<file path="src/rtl/xinyi_trace_pkg.sv">
// Shared types for the writeback trace path: the buffered trace entry and default FIFO depth.
package xinyi_trace_pkg;

  typedef struct packed {
    logic [31:0] pc;
    logic [4:0]  rd;
    logic [31:0] wdata;
  } trace_entry_t;

  localparam int unsigned TRACE_DEPTH_DEFAULT = 8;

endpackage

</file>
<file path="src/rtl/wb_trace_fifo.sv">
// Two-write/one-read trace FIFO: storage, wrapping pointers and occupancy level.
// wr_cnt entries (0..2) are written in order wr_data0 then wr_data1; caller guarantees space.
module wb_trace_fifo
  import xinyi_trace_pkg::*;
#(
  parameter int unsigned DEPTH = TRACE_DEPTH_DEFAULT,
  localparam int unsigned AW = $clog2(DEPTH),
  localparam int unsigned LW = AW + 1
) (
  input  logic         clk,
  input  logic         rst_n,
  input  logic [1:0]   wr_cnt,
  input  trace_entry_t wr_data0,
  input  trace_entry_t wr_data1,
  input  logic         pop,
  output trace_entry_t head,
  output logic [LW-1:0] level
);

  trace_entry_t  mem_q [DEPTH];
  trace_entry_t  mem_d [DEPTH];
  logic [AW-1:0] wr_ptr_q, wr_ptr_d;
  logic [AW-1:0] rd_ptr_q, rd_ptr_d;
  logic [LW-1:0] level_q, level_d;
  logic [AW-1:0] wr_ptr_p1;

  always_comb begin
    wr_ptr_p1 = wr_ptr_q + AW'(1);
    mem_d     = mem_q;
    if (wr_cnt != 2'd0) mem_d[wr_ptr_q]  = wr_data0;
    if (wr_cnt == 2'd2) mem_d[wr_ptr_p1] = wr_data1;
    // Pointer width equals log2(DEPTH), so wrap-around is the natural overflow.
    wr_ptr_d = wr_ptr_q + AW'(wr_cnt);
    rd_ptr_d = rd_ptr_q + AW'(pop);
    level_d  = level_q + LW'(wr_cnt) - LW'(pop);
  end

  always_ff @(posedge clk) begin
    mem_q <= mem_d;
  end

  always_ff @(posedge clk or negedge rst_n) begin
    if (!rst_n) begin
      wr_ptr_q <= '0;
      rd_ptr_q <= '0;
      level_q  <= '0;
    end else begin
      wr_ptr_q <= wr_ptr_d;
      rd_ptr_q <= rd_ptr_d;
      level_q  <= level_d;
    end
  end

  assign head  = mem_q[rd_ptr_q];
  assign level = level_q;

endmodule

</file>
<file path="src/rtl/wb_trace_serializer.sv">
// Merges the two writeback slots into one in-order debug_wb_* trace lane via a small FIFO.
// Optional retired-write counter port enabled by defining WB_TRACE_PERF_CNT_EN.
module wb_trace_serializer
  import xinyi_trace_pkg::*;
#(
  parameter int unsigned DEPTH = TRACE_DEPTH_DEFAULT,
  localparam int unsigned LW = $clog2(DEPTH) + 1
) (
  input  logic          clk,
  input  logic          resetn,
  input  logic          wb0_en,
  input  logic [4:0]    wb0_rd,
  input  logic [31:0]   wb0_wdata,
  input  logic [31:0]   wb0_pc,
  input  logic          wb1_en,
  input  logic [4:0]    wb1_rd,
  input  logic [31:0]   wb1_wdata,
  input  logic [31:0]   wb1_pc,
  output logic [31:0]   debug_wb_pc,
  output logic [3:0]    debug_wb_rf_wen,
  output logic [4:0]    debug_wb_rf_wnum,
  output logic [31:0]   debug_wb_rf_wdata,
  output logic [LW-1:0] trace_level,
  output logic          trace_overflow
`ifdef WB_TRACE_PERF_CNT_EN
  ,
  output logic [31:0]   retired_cnt
`endif
);

  logic          q0, q1, pop, drop;
  logic [1:0]    n_req, n_acc;
  logic [LW-1:0] level, space;
  trace_entry_t  e0, e1, wr_data0, head;
  trace_entry_t  out_q, out_d;
  logic          vld_q, vld_d;
  logic          ovf_q, ovf_d;

  always_comb begin
    q0    = wb0_en && (wb0_rd != 5'd0);
    q1    = wb1_en && (wb1_rd != 5'd0);
    e0    = '{pc: wb0_pc, rd: wb0_rd, wdata: wb0_wdata};
    e1    = '{pc: wb1_pc, rd: wb1_rd, wdata: wb1_wdata};
    pop   = (level != '0);
    space = LW'(DEPTH) - level + LW'(pop);
    n_req = 2'(q0) + 2'(q1);
    // Slot 1 fills the first free entry when slot 0 is filtered; the tail is dropped first.
    wr_data0 = q0 ? e0 : e1;
    if (LW'(n_req) <= space) begin
      n_acc = n_req;
      drop  = 1'b0;
    end else begin
      n_acc = space[1:0];
      drop  = 1'b1;
    end
    ovf_d = ovf_q | drop;
    vld_d = pop;
    out_d = pop ? head : '0;
  end

  wb_trace_fifo #(.DEPTH(DEPTH)) u_fifo (
    .clk      (clk),
    .rst_n    (resetn),
    .wr_cnt   (n_acc),
    .wr_data0 (wr_data0),
    .wr_data1 (e1),
    .pop      (pop),
    .head     (head),
    .level    (level)
  );

  always_ff @(posedge clk or negedge resetn) begin
    if (!resetn) begin
      out_q <= '0;
      vld_q <= 1'b0;
      ovf_q <= 1'b0;
    end else begin
      out_q <= out_d;
      vld_q <= vld_d;
      ovf_q <= ovf_d;
    end
  end

  assign debug_wb_pc       = out_q.pc;
  assign debug_wb_rf_wen   = {4{vld_q}};
  assign debug_wb_rf_wnum  = out_q.rd;
  assign debug_wb_rf_wdata = out_q.wdata;
  assign trace_level       = level;
  assign trace_overflow    = ovf_q;

`ifdef WB_TRACE_PERF_CNT_EN
  logic [31:0] cnt_q, cnt_d;

  always_comb begin
    cnt_d = cnt_q + 32'(wb0_en) + 32'(wb1_en);
  end

  always_ff @(posedge clk or negedge resetn) begin
    if (!resetn) cnt_q <= '0;
    else         cnt_q <= cnt_d;
  end

  assign retired_cnt = cnt_q;
`endif

endmodule

</file>
<file path="config.mk">
export PLATFORM = asap7
export DESIGN_NAME = wb_trace_serializer
export DESIGN_NICKNAME = d
export VERILOG_FILES = /design/src/rtl/xinyi_trace_pkg.sv /design/src/rtl/wb_trace_fifo.sv /design/src/rtl/wb_trace_serializer.sv
export SDC_FILE = /design/constraint.sdc
export NUM_CORES = 1
export LEC_CHECK = 0
export BUFFER_PORTS_ARGS = -buffer_cell BUFx2_ASAP7_75t_R
export CELL_PAD_IN_SITES_DETAIL_PLACEMENT = 1
export CELL_PAD_IN_SITES_GLOBAL_PLACEMENT = 1
export CORE_MARGIN = 1.2
export CORE_UTILIZATION = 49
export CORNER = TC
export DETAILED_ROUTE_END_ITERATION = 16
export PLACE_DENSITY = 0.91
export SYNTH_ARGS = -nofsm -noshare
export SYNTH_HDL_FRONTEND = slang
export SYNTH_SLANG_ARGS = --single-unit
</file>
<file path="constraint.sdc">
# times in ps, capacitances in fF
create_clock -name clk -period 415 [get_ports clk]
set_input_delay 20.75 -clock clk [delete_from_list [all_inputs] [get_ports clk]]
set_output_delay 20.75 -clock clk [all_outputs]
set_load 2 [all_outputs]
</file>
==> metrics, run 1 <==
peak supply drop 8861 uV; R2R Path End u_fifo.mem_q[144]; CTS Root Buffer Type BUFx8; num rows around 130; power per cell area about 20,000 nW/um^2; Fmax approximately 2.5 GHz; DRT iter0 DRCs approximately 1,400; Slew Limit Headroom 0.2558; status finished, final reports clean; crit path max fanout 60; synthesized area around 560 um^2; min-delay worst type input pin to asynchronous set/reset pin; Critical Path AT roughly 490 ps; Area Growth Syn to Fin 7.847%; die height approximately 36 um; total congestion overflow 0; post-synthesis area per instance approximately 0.12 um^2; register area share after synthesis 0.3400; total negative slack 0 ps; antenna viol nets, final 0; fin crit share 0.9766; FF+latch count, synth between 600 and 700; Max Slew Vio Count 0; worst skew pair latency 99 ps; hpwl dp ~11 mm; minimum clock period 405.3 ps; initial core utilization 0.4933; drt drc 0; routed vias around 49,000; H-tree Lvls 2; Fin. Hold Viols 0; drt first pass iters 5; first-pass GRT wire length roughly 27 mm; Yosys cell types between 40 and 50; DP Cell Count 4,871; Setup Skew approximately 9.3 ps; largest net degree at the start of global routing between 90 and 100; Startpoint Class register; mean number of vias per cell about 9.3; CP Launch Point u_fifo.level[1]; worst setup path end u_fifo.mem_q[144]; vias in the first global route roughly 45,000; n_diodes 0; R2R Setup Slk around 9.7 ps; crit end category register; CTS clk-pin slew, worst paths 19 ps; Ys Warns 1; I/O Buffers roughly 220; total CTS buffers 37; total die area 1319 um^2; RD Place Congestion about 0.58; RSZ-0062 raised after global routing no; # setup viols final 0; CP required ~500 ps; Clock Sinks around 630; Lkg Pwr roughly 0.48 uW; max-cap violations 0; r2r startpoint u_fifo.level[1]; commonest cells after routing, fill and taps aside 678 x AO21x1, 552 x DFFHQNx1, 542 x BUFx2, 452 x INVx1, 369 x OR3x1; Slew @ Worst Pin between 200 and 250 ps; Syn Inst Count around 4,600; fraction of layout cells with a size suffix above 1 0.3012; TritonCTS clock tree built; nets@finish approximately 5,100; Die Wd 36.32 um; WL final about 18 mm; average wire per standard cell between 3 and 4 um; I/O Pins 220; Worst R2R Path Depth 7; Total GRT Usage 0.1620; commonest non-fill, non-tap cell in the layout AO21x1; core footprint 1143 um^2; CTS Buffer Depth 3; fin cells 5,253; CP Class register to register
[layer usage]
metal,part of all wire,routed length [um],GRT usage,up-vias
M1,-,-,-,16737
M2,0.30,5498,0.3699,26564
M3,0.49,8923,0.3363,4919
M4,0.18,3337,0.04519,520
M5,0.034,619,0.03458,11
M6,0.00049,9,0.00004715,6
M7,0.00033,6,0.0005053,-
[stage by stage]
step	hold slack (ps)	instance area, um^2	utilization	worst slack, ps	total power (uW)
after floorplan	-0.4127	567.2	-	41.60	9550
after detailed placement	36.21	569.7	0.4986	31.00	10460
final	1.260	608.0	0.5320	9.708	12120
after global placement	36.15	569.7	0.4986	34.93	10350
after global routing	0.4392	608.0	0.5320	7.592	12420
after CTS	0.1889	607.9	0.5320	27.84	11980
[how the worst min path moves through the flow]
stage / slack, ps / endpoint / depth (start not counted) / from
4_1_cts: 0.2 / u_fifo.mem_q[308] / 5 / wb1_rd[0]
2_1_floorplan: -0.4 / debug_wb_pc[0] / 0 / resetn
3_3_place_gp: 36 / debug_wb_pc[13] / 1 / resetn
3_5_place_dp: 36 / debug_wb_pc[13] / 1 / resetn
6_report: 1 / debug_wb_pc[9] / 5 / resetn
5_1_grt: 0.4 / u_fifo.mem_q[463] / 5 / wb1_pc[12]
[logic make-up (layout without fill, tap and decap cells)]
group	count (synthesis)	count (layout)	synth area share
and+or+nand+nor	1068	1068	0.1791
buffers and inverters	949	1194	0.1048
adders and majority gates	3	3	0.0009570
xor gates and xnor gates	7	7	0.001992
DFF	633	633	0.3400
other	1	81	0.00007759
AOI/OAI and AO/OA	1954	1954	0.3731
[flip-flops by register name, indices dropped and copies added, names as in the netlist]
signal             cells
u_fifo.mem_q         552
debug_wb_rf_wnum       5
debug_wb_pc           32
u_fifo.level           4
u_fifo.wr_ptr_q        3
debug_wb_rf_wdata     32
u_fifo.rd_ptr_q        3
trace_overflow         1
vld_q                  1
[where the power goes]
| part | total (uW) | switching (uW) | internal, uW |
|---|---|---|---|
| logic | 6630 | 3560 | 3060 |
| registers | 4090 | 564 | 3530 |
| clock network | 1400 | 673 | 726 |
| total | 12100 | 4800 | 7320 |
[final cells by class]
type                            count  area, um^2
Clock buffer                       63       14.64
Inverter                          456       20.03
Tap cell                          313       9.127
Fill cell                        7917       534.8
Timing Repair Buffer              671       55.36
Sequential cell                   633       191.7
Tie cell                           81       3.543
Multi-Input combinational cell   3032       313.0
Clock inverter                      4      0.6269
[synth_stat cells, drive strengths merged]
master	n	area share
XOR2	1	0.00028
AO211	2	0.00083
AO21	698	0.11
OR3	369	0.057
BUF	493	0.069
NOR2	39	0.0063
AND4	10	0.0018
TIEHI	1	0.000078
AO221	44	0.011
AOI21	209	0.043
OA211	278	0.058
XNOR2	6	0.0017
MAJ	1	0.00023
OAI21	230	0.048
AO22	6	0.0014
AND3	275	0.043
DFFASRHQN	81	0.054
AO32	74	0.015
OR2	2	0.00031
OA21	342	0.062
NAND2	239	0.037
INV	456	0.035
OA31	43	0.017
NAND3	90	0.026
FA	2	0.00072
AND2	41	0.0066
AOI22	6	0.0016
OR5	2	0.00041
AOI211	22	0.0068
DFFHQN	552	0.29
NOR3	1	0.00028
[worst max-delay path, stage by stage, from the launching register on]
cell,delay [ps]
DFFASRHQNx1,83
NAND2x1,20
OA211x2,39
BUFx10,32
BUFx10,45
NAND3x1,51
OA21x2,29
OA21x2,21
[timing repair]
action,CTS,global route
endpoints found under the setup margin,0,4
hold buffers,315,0
gates resized for setup,0,1
hold endpoints to repair,608,0
setup buffers,0,0
No activity file was read; power rests on OpenSTA's default activity.
==> run 2: changes to the inputs <==
--- a/config.mk
+++ b/config.mk
@@ -5,6 +5,7 @@
 export SDC_FILE = /design/constraint.sdc
 export NUM_CORES = 1
 export LEC_CHECK = 0
+export ABC_AREA = 1
 export BUFFER_PORTS_ARGS = -buffer_cell BUFx2_ASAP7_75t_R
 export CELL_PAD_IN_SITES_DETAIL_PLACEMENT = 1
 export CELL_PAD_IN_SITES_GLOBAL_PLACEMENT = 1
@@ -12,7 +13,7 @@
 export CORE_UTILIZATION = 49
 export CORNER = TC
 export DETAILED_ROUTE_END_ITERATION = 16
-export PLACE_DENSITY = 0.91
+export PLACE_DENSITY = 0.92
 export SYNTH_ARGS = -nofsm -noshare
 export SYNTH_HDL_FRONTEND = slang
 export SYNTH_SLANG_ARGS = --single-unit
==> metrics, run 2 <==
Area Growth Syn to Fin 8.935% (was 7.847%); I/O Pins 220 (unchanged); Slew @ Worst Pin 305.1 ps (was 238.1 ps); Post-synth top flop DFFHQNx1 (unchanged); CP Class register to register (unchanged); peak supply drop 10,790 uV (was 8861 uV); num rows 123 (was 125); crit path buf inv count 3 (was 2); Max Slew Vio Count 0 (unchanged); XOR/XNOR share of the synthesized area 0.002632 (was 0.001992); hpwl dp 9.206 mm (was 10.54 mm); crit path max fanout 46 (was 60); Sw Pwr 4558 uW (was 4801 uW); power per cell area 18,670 nW/um^2 (was 19,940 nW/um^2); I/O Buffers 219 (unchanged); post-synthesis area per instance 0.1130 um^2 (was 0.1221 um^2); first-pass GRT wire length 23.37 mm (was 26.70 mm); failing checks setup timing; Hold Path End u_fifo.mem_q[136]; CP required 508 ps (was 502 ps); switching share of power 0.4088 (was 0.3961); hold_sp wb1_pc[30]; Compound-Gate Fraction of Synth Area 0.2593 (was 0.3731); RD Place Congestion 0.5674 (was 0.5813); max reg flops 552 (unchanged); commonest cells after routing, fill and taps aside 1,110 x NAND2x1, 762 x AO21x1, 645 x INVx1, 637 x AOI21x1, 624 x AND2x2 (was 678 x AO21x1, 552 x DFFHQNx1, 542 x BUFx2, 452 x INVx1, 369 x OR3x1); antenna viol nets, final 0 (unchanged); register area share after synthesis 0.3495 (was 0.3400); mean number of vias per cell 7.793 (was 9.282); combinational fraction of design power 0.522 (was 0.547); hold path cells 5; Synth top cells by count 1,111 x NAND2x1, 762 x AO21x1, 649 x INVx1 (was 678 x AO21x1, 552 x DFFHQNx1, 456 x INVx1); count leader, synth NAND2x1 (was AO21x1); max-cap violations 0 (unchanged); r2r startpoint u_fifo.level[1] (unchanged); R2R Path End u_fifo.mem_q[154] (was u_fifo.mem_q[144]); Critical Path AT 569 ps (was 492 ps); Area contributors post-synth DFFHQNx1 29%, NAND2x1 18%, AOI21x1 14% (was DFFHQNx1 29%, AO21x1 11%, OA21x2 6.2%); total negative slack -1406 ps (was 0 ps); DRT iter0 DRCs 735 (was 1,445); average wire per standard cell 2.867 um (was 3.502 um); CP max-delay cell DFFASRHQNx1 (unchanged); worst skew pair latency 104 ps (was 99 ps); vias in the first global route 40,349 (was 44,621); R2R Setup Slk -60 ps (was 10 ps); total CTS buffers 37 (unchanged); fin crit share 1.146 (was 0.9766); die height 35.86 um (was 36.32 um); Synth top area share 0.2935 (was 0.2855); status finished with violations (was finished, final reports clean); commonest non-fill, non-tap cell in the layout NAND2x1 (was AO21x1); final worst slack -60.44 ps (was 9.708 ps); CTS Root Buffer Type BUFx8 (unchanged); H-tree Lvls 2 (unchanged); synthesized area 548.5 um^2 (was 563.7 um^2); largest area contributor in the netlist DFFHQNx1 (unchanged); Yosys cell types 23 (was 41); Pint 6593 uW (was 7319 uW); DP Cell Count 5,186 (was 4,871); fin cells 5,510 (was 5,253); Clock Sinks 633 (unchanged); min-delay worst type input pin to register (was input pin to asynchronous set/reset pin); initial core utilization 0.4949 (was 0.4933); drt first pass iters 4 (was 5); Fin. Hold Viols 0 (unchanged); Crit path max-delay family compound AO/OA/AOI/OAI gates (unchanged); total die area 1286 um^2 (was 1319 um^2); CTS clk-pin slew, worst paths 17 ps (was 19 ps); largest net degree at the start of global routing 162 (was 99); adder-cell share of the synthesized area 0.0007443 (was 0.0009570); TritonCTS clock tree built (unchanged); crit end category register (unchanged); Lkg Pwr 0.5301 uW (was 0.4824 uW); max incr delay on CP 73 ps (was 83 ps); Die Wd 35.86 um (was 36.32 um); Worst R2R Path Depth 11 (was 7); core footprint 1108 um^2 (was 1143 um^2); minimum clock period 475.4 ps (was 405.3 ps); worst hold slack 7.850 ps (was 1.260 ps); Fmax 2.103 GHz (was 2.467 GHz); sequential share of power 0.348 (was 0.338); routed vias 42,940 (was 48,757); CTS Buffer Depth 3 (unchanged); n_diodes 0 (unchanged); Slew Limit Headroom 0.04660 (was 0.2558); Total GRT Usage 0.1457 (was 0.1620); simple-gate share of the synthesized area 0.2841 (was 0.1791); FF+latch count, synth 633 (unchanged); # setup viols final 37 (was 0); Syn Inst Count 4,854 (was 4,615); critical path cell sequence INVx2 > NOR2x1 > NOR3x1 > INVx1 > AOI21x1 > OAI21x1 > OAI21x1 > NOR2x1 > BUFx24 > AOI21x1 > NAND2x1 (was NAND2x1 > OA211x2 > BUFx10 > BUFx10 > NAND3x1 > OA21x2 > OA21x2); Ys Warns 1 (unchanged); total congestion overflow 0 (unchanged); Startpoint Class register (unchanged); RSZ-0062 raised after global routing yes (was no); largest family of logic cells by synthesized area simple AND/OR/NAND/NOR gates (was compound AO/OA/AOI/OAI gates); WL final 15.80 mm (was 18.40 mm); clock share of power 0.130 (was 0.115); asr flop ratio synth 0.1280 (unchanged); fraction of layout cells with a size suffix above 1 0.2464 (was 0.3012); largest register by flop count u_fifo.mem_q (unchanged); nets@finish 5,319 (was 5,056); Setup Skew 12.24 ps (was 9.297 ps); WP depth 11 (was 7); drt drc 0 (unchanged)
run 2: cell families after synthesis:
group           count (synthesis)
xor+xnor                        9
compound gates               1410
other cells                     1
fa+ha+maj                       2
flops                         633
buf+inv                      1022
simple gates                 1777
run 2: worst max-delay path by stage:
stage / from / to / slack, ps
global placement: wb0_rd[0] / u_fifo.mem_q[53] / -1
finish: u_fifo.level[1] / u_fifo.mem_q[154] / -60
CTS: u_fifo.level[3] / u_fifo.mem_q[114] / 3
global route: u_fifo.level[2] / u_fifo.mem_q[154] / -48
floorplan: u_fifo.level[3] / u_fifo.mem_q[127] / 21
detailed placement: wb0_rd[1] / u_fifo.mem_q[53] / -8
run 2: stage by stage:
| stage | total power, uW | setup slack [ps] | util | cell area (um^2) |
|---|---|---|---|---|
| after floorplan | 8664 | 20.91 | - | 552.0 |
| after global placement | 9433 | -1.355 | 0.5066 | 561.5 |
| after detailed placement | 9559 | -8.410 | 0.5066 | 561.5 |
| after CTS | 11050 | 3.433 | 0.5379 | 596.1 |
| after global routing | 11480 | -48.00 | 0.5391 | 597.5 |
| final | 11150 | -60.44 | 0.5391 | 597.5 |
run 2: worst register-to-register path, stage delays in order (launching register included):
cell and delay [ps]:
DFFASRHQNx1 73, INVx2 28, NOR2x1 19, NOR3x1 21, INVx1 15, AOI21x1 16, OAI21x1 26, OAI21x1 47
NOR2x1 46, BUFx24 41, AOI21x1 124, NAND2x1 14
run 2: what timing repair did:
action,CTS,global route
hold endpoints to repair,621,4
setup buffers,3,3
cloned,0,1
hold buffers,250,1
resized for setup,1,30
setup endpoints to repair,45,111
pin swaps,0,5
run 2: power by group through the flow:
stage	logic (uW)	clock network [uW]	registers, uW
2_1_floorplan	4790	0	3870
3_3_place_gp	5520	0	3920
3_5_place_dp	5620	0	3940
4_1_cts	5730	1440	3880
5_1_grt	6060	1490	3930
6_report	5820	1450	3880
run 2: layout make-up:
cell class,count,area (um^2)
multi-input combinational,3199,300.1
tie,81,3.543
tap,308,8.981
fill,8179,510.8
clock buffer,57,15.05
inverter,650,28.58
clock inverter,9,1.064
timing repair buffer,573,48.45
sequential,633,191.7
run 2: per-layer routing:
metal	part of all wire	routed length, um	track usage	vias to the layer above
M7	0	0	0	-
M6	0	0	0	0
M5	0.023	367	0.02196	0
M4	0.13	2096	0.02863	298
M3	0.51	8017	0.3207	3117
M2	0.34	5317	0.3312	23975
M1	-	-	-	15550
==> run 3: changes to the inputs <==
--- a/config.mk
+++ b/config.mk
@@ -7,7 +7,7 @@
 export LEC_CHECK = 0
 export ABC_AREA = 1
 export BUFFER_PORTS_ARGS = -buffer_cell BUFx2_ASAP7_75t_R
-export CELL_PAD_IN_SITES_DETAIL_PLACEMENT = 1
+export CELL_PAD_IN_SITES_DETAIL_PLACEMENT = 0
 export CELL_PAD_IN_SITES_GLOBAL_PLACEMENT = 1
 export CORE_MARGIN = 1.2
 export CORE_UTILIZATION = 49
==> metrics, run 3 (synthesis results as in run 2) <==
power per cell area 18,330 nW/um^2 (was 18,670 nW/um^2); DRT iter0 DRCs 662 (was 735); I/O Pins 220 (unchanged); M3 WL 6.745 mm (was 8.017 mm); nets@finish 5,288 (was 5,319); Slew Limit Headroom 0.2021 (was 0.04660); antenna viol nets, final 0 (unchanged); Total GRT Usage 0.1300 (was 0.1457); Worst R2R Path Depth 10 (was 11); hold_sp wb1_pc[29] (was wb1_pc[30]); initial core utilization 0.4949 (unchanged); R2R Setup Slk 5 ps (was -60 ps); num rows 123 (unchanged); commonest non-fill, non-tap cell in the layout NAND2x1 (unchanged); Lkg Pwr 0.5218 uW (was 0.5301 uW); hold path cells 5 (unchanged); r2r startpoint u_fifo.level[1] (unchanged); crit end category register (unchanged); total CTS buffers 37 (unchanged); Fin. Hold Viols 0 (unchanged); min-delay worst type input pin to register (unchanged); core footprint 1108 um^2 (unchanged); max-cap violations 0 (unchanged); setup slack at placement -8.298 ps (was -8.410 ps); CP required 495 ps (was 508 ps); WL final 14.09 mm (was 15.80 mm); total negative slack 0 ps (was -1406 ps); DR WL M4 1.915 mm (was 2.096 mm); largest register by flop count u_fifo.mem_q (unchanged); Die Wd 35.86 um (unchanged); total congestion overflow 0 (unchanged); CTS Root Buffer Type BUFx8 (unchanged); Setup Skew 9.403 ps (was 12.24 ps); CTS Buffer Depth 3 (unchanged); I/O Buffers 219 (unchanged); mean number of vias per cell 7.465 (was 7.793); Critical Path AT 490 ps (was 569 ps); die height 35.86 um (unchanged); TritonCTS clock tree built (unchanged); minimum clock period 410.1 ps (was 475.4 ps); RD Place Congestion 0.5674 (unchanged); fin crit share 0.9882 (was 1.146); worst hold slack 3.200 ps (was 7.850 ps); n_diodes 0 (unchanged); H-tree Lvls 2 (unchanged); Hold Path End u_fifo.mem_q[273] (was u_fifo.mem_q[136]); Max Slew Vio Count 0 (unchanged); first-pass GRT wire length 20.90 mm (was 23.37 mm); Area Growth Syn to Fin 8.058% (was 8.935%); total die area 1286 um^2 (unchanged); # setup viols final 0 (was 37); vias in the first global route 36,036 (was 40,349); max reg flops 552 (unchanged); Overall Power 10,860 uW (was 11,150 uW); drt drc 0 (unchanged); commonest cells after routing, fill and taps aside 1,111 x NAND2x1, 762 x AO21x1, 646 x INVx1, 637 x AOI21x1, 624 x AND2x2 (was 1,110 x NAND2x1, 762 x AO21x1, 645 x INVx1, 637 x AOI21x1, 624 x AND2x2); CTS clk-pin slew, worst paths 19 ps (was 17 ps); fraction of layout cells with a size suffix above 1 0.2411 (was 0.2464); DRT M2 WL 5.118 mm (was 5.317 mm); CP Class register to register (unchanged); Clock Sinks 633 (unchanged); Startpoint Class register (unchanged); routed vias 40,881 (was 42,940); worst skew pair latency 96 ps (was 104 ps); largest net degree at the start of global routing 162 (unchanged); Fmax 2.439 GHz (was 2.103 GHz); peak supply drop 8217 uV (was 10,790 uV); R2R Path End u_fifo.mem_q[328] (was u_fifo.mem_q[154]); average wire per standard cell 2.572 um (was 2.867 um); drt first pass iters 4 (unchanged); final worst slack 4.913 ps (was -60.44 ps); highest metal used M5 (unchanged); status finished, final reports clean (was finished with violations); RSZ-0062 raised after global routing no (was yes); crit path max fanout 69 (was 46); hpwl dp 8.247 mm (was 9.206 mm); Slew @ Worst Pin 255.3 ps (was 305.1 ps); Placed Area 561.5 um^2 (unchanged); final instance area 592.6 um^2 (was 597.5 um^2)
## run 3: changes by cell type in the layout (fill, tap and decap cells not counted), sizes merged
cell   change
INV        -4
BUF       -29
OAI21      -1
## run 3: worst max path at each step
stage	start	cells past startpoint	endpoint	slack [ps]
finish	u_fifo.level[1]	10	u_fifo.mem_q[328]	5
global route	u_fifo.level[3]	10	u_fifo.mem_q[10]	0.4
CTS	u_fifo.level[1]	9	u_fifo.mem_q[176]	0.6
detailed placement	wb0_rd[0]	13	u_fifo.mem_q[53]	-8
global placement	wb0_rd[0]	13	u_fifo.mem_q[53]	-1
floorplan	u_fifo.level[3]	11	u_fifo.mem_q[127]	21
## run 3: what timing repair did
| item | CTS | global route |
|---|---|---|
| resized for setup | 0 | 3 |
| hold buffers | 220 | 0 |
| endpoints found under the setup margin | 0 | 271 |
| hold endpoints to repair | 600 | 0 |
| setup buffers | 0 | 7 |
## run 3: critical path: stages (launching register included)
cell	delay, ps
DFFASRHQNx1	75
INVx2	26
NOR2x1	18
NOR3x1	21
AO32x2	58
NOR2x1	27
BUFx8	55
AND2x2	39
AOI21x1	10
NAND2x1	16
BUFx2	19
## run 3: cell type report
type | instances | area [um^2]
fill | 5829 | 515.6
multi-input combinational | 3198 | 299.9
sequential | 633 | 191.7
timing repair buffer | 543 | 45.61
inverter | 650 | 28.56
clock buffer | 58 | 13.78
tap | 308 | 8.981
tie | 81 | 3.543
clock inverter | 5 | 0.6124
## run 3: per-stage QoR
step                std cells  utilization
floorplan                4934            -
global placement         5186       0.5066
detailed placement       5186       0.5066
CTS                      5469       0.5341
global route             5476       0.5347
finish                   5476       0.5347
## run 3: metal layers
metal,vias up,track usage
M4,267,0.03009
M6,0,0
M1,15483,-
M7,-,0
M3,2902,0.2662
M5,0,0.01844
M2,22229,0.3163
## run 3: power breakdown
part,total [uW],switching (uW),internal [uW]
sequential,3860,437,3430
clock,1340,648,688
combinational,5670,3280,2380
total,10900,4370,6490
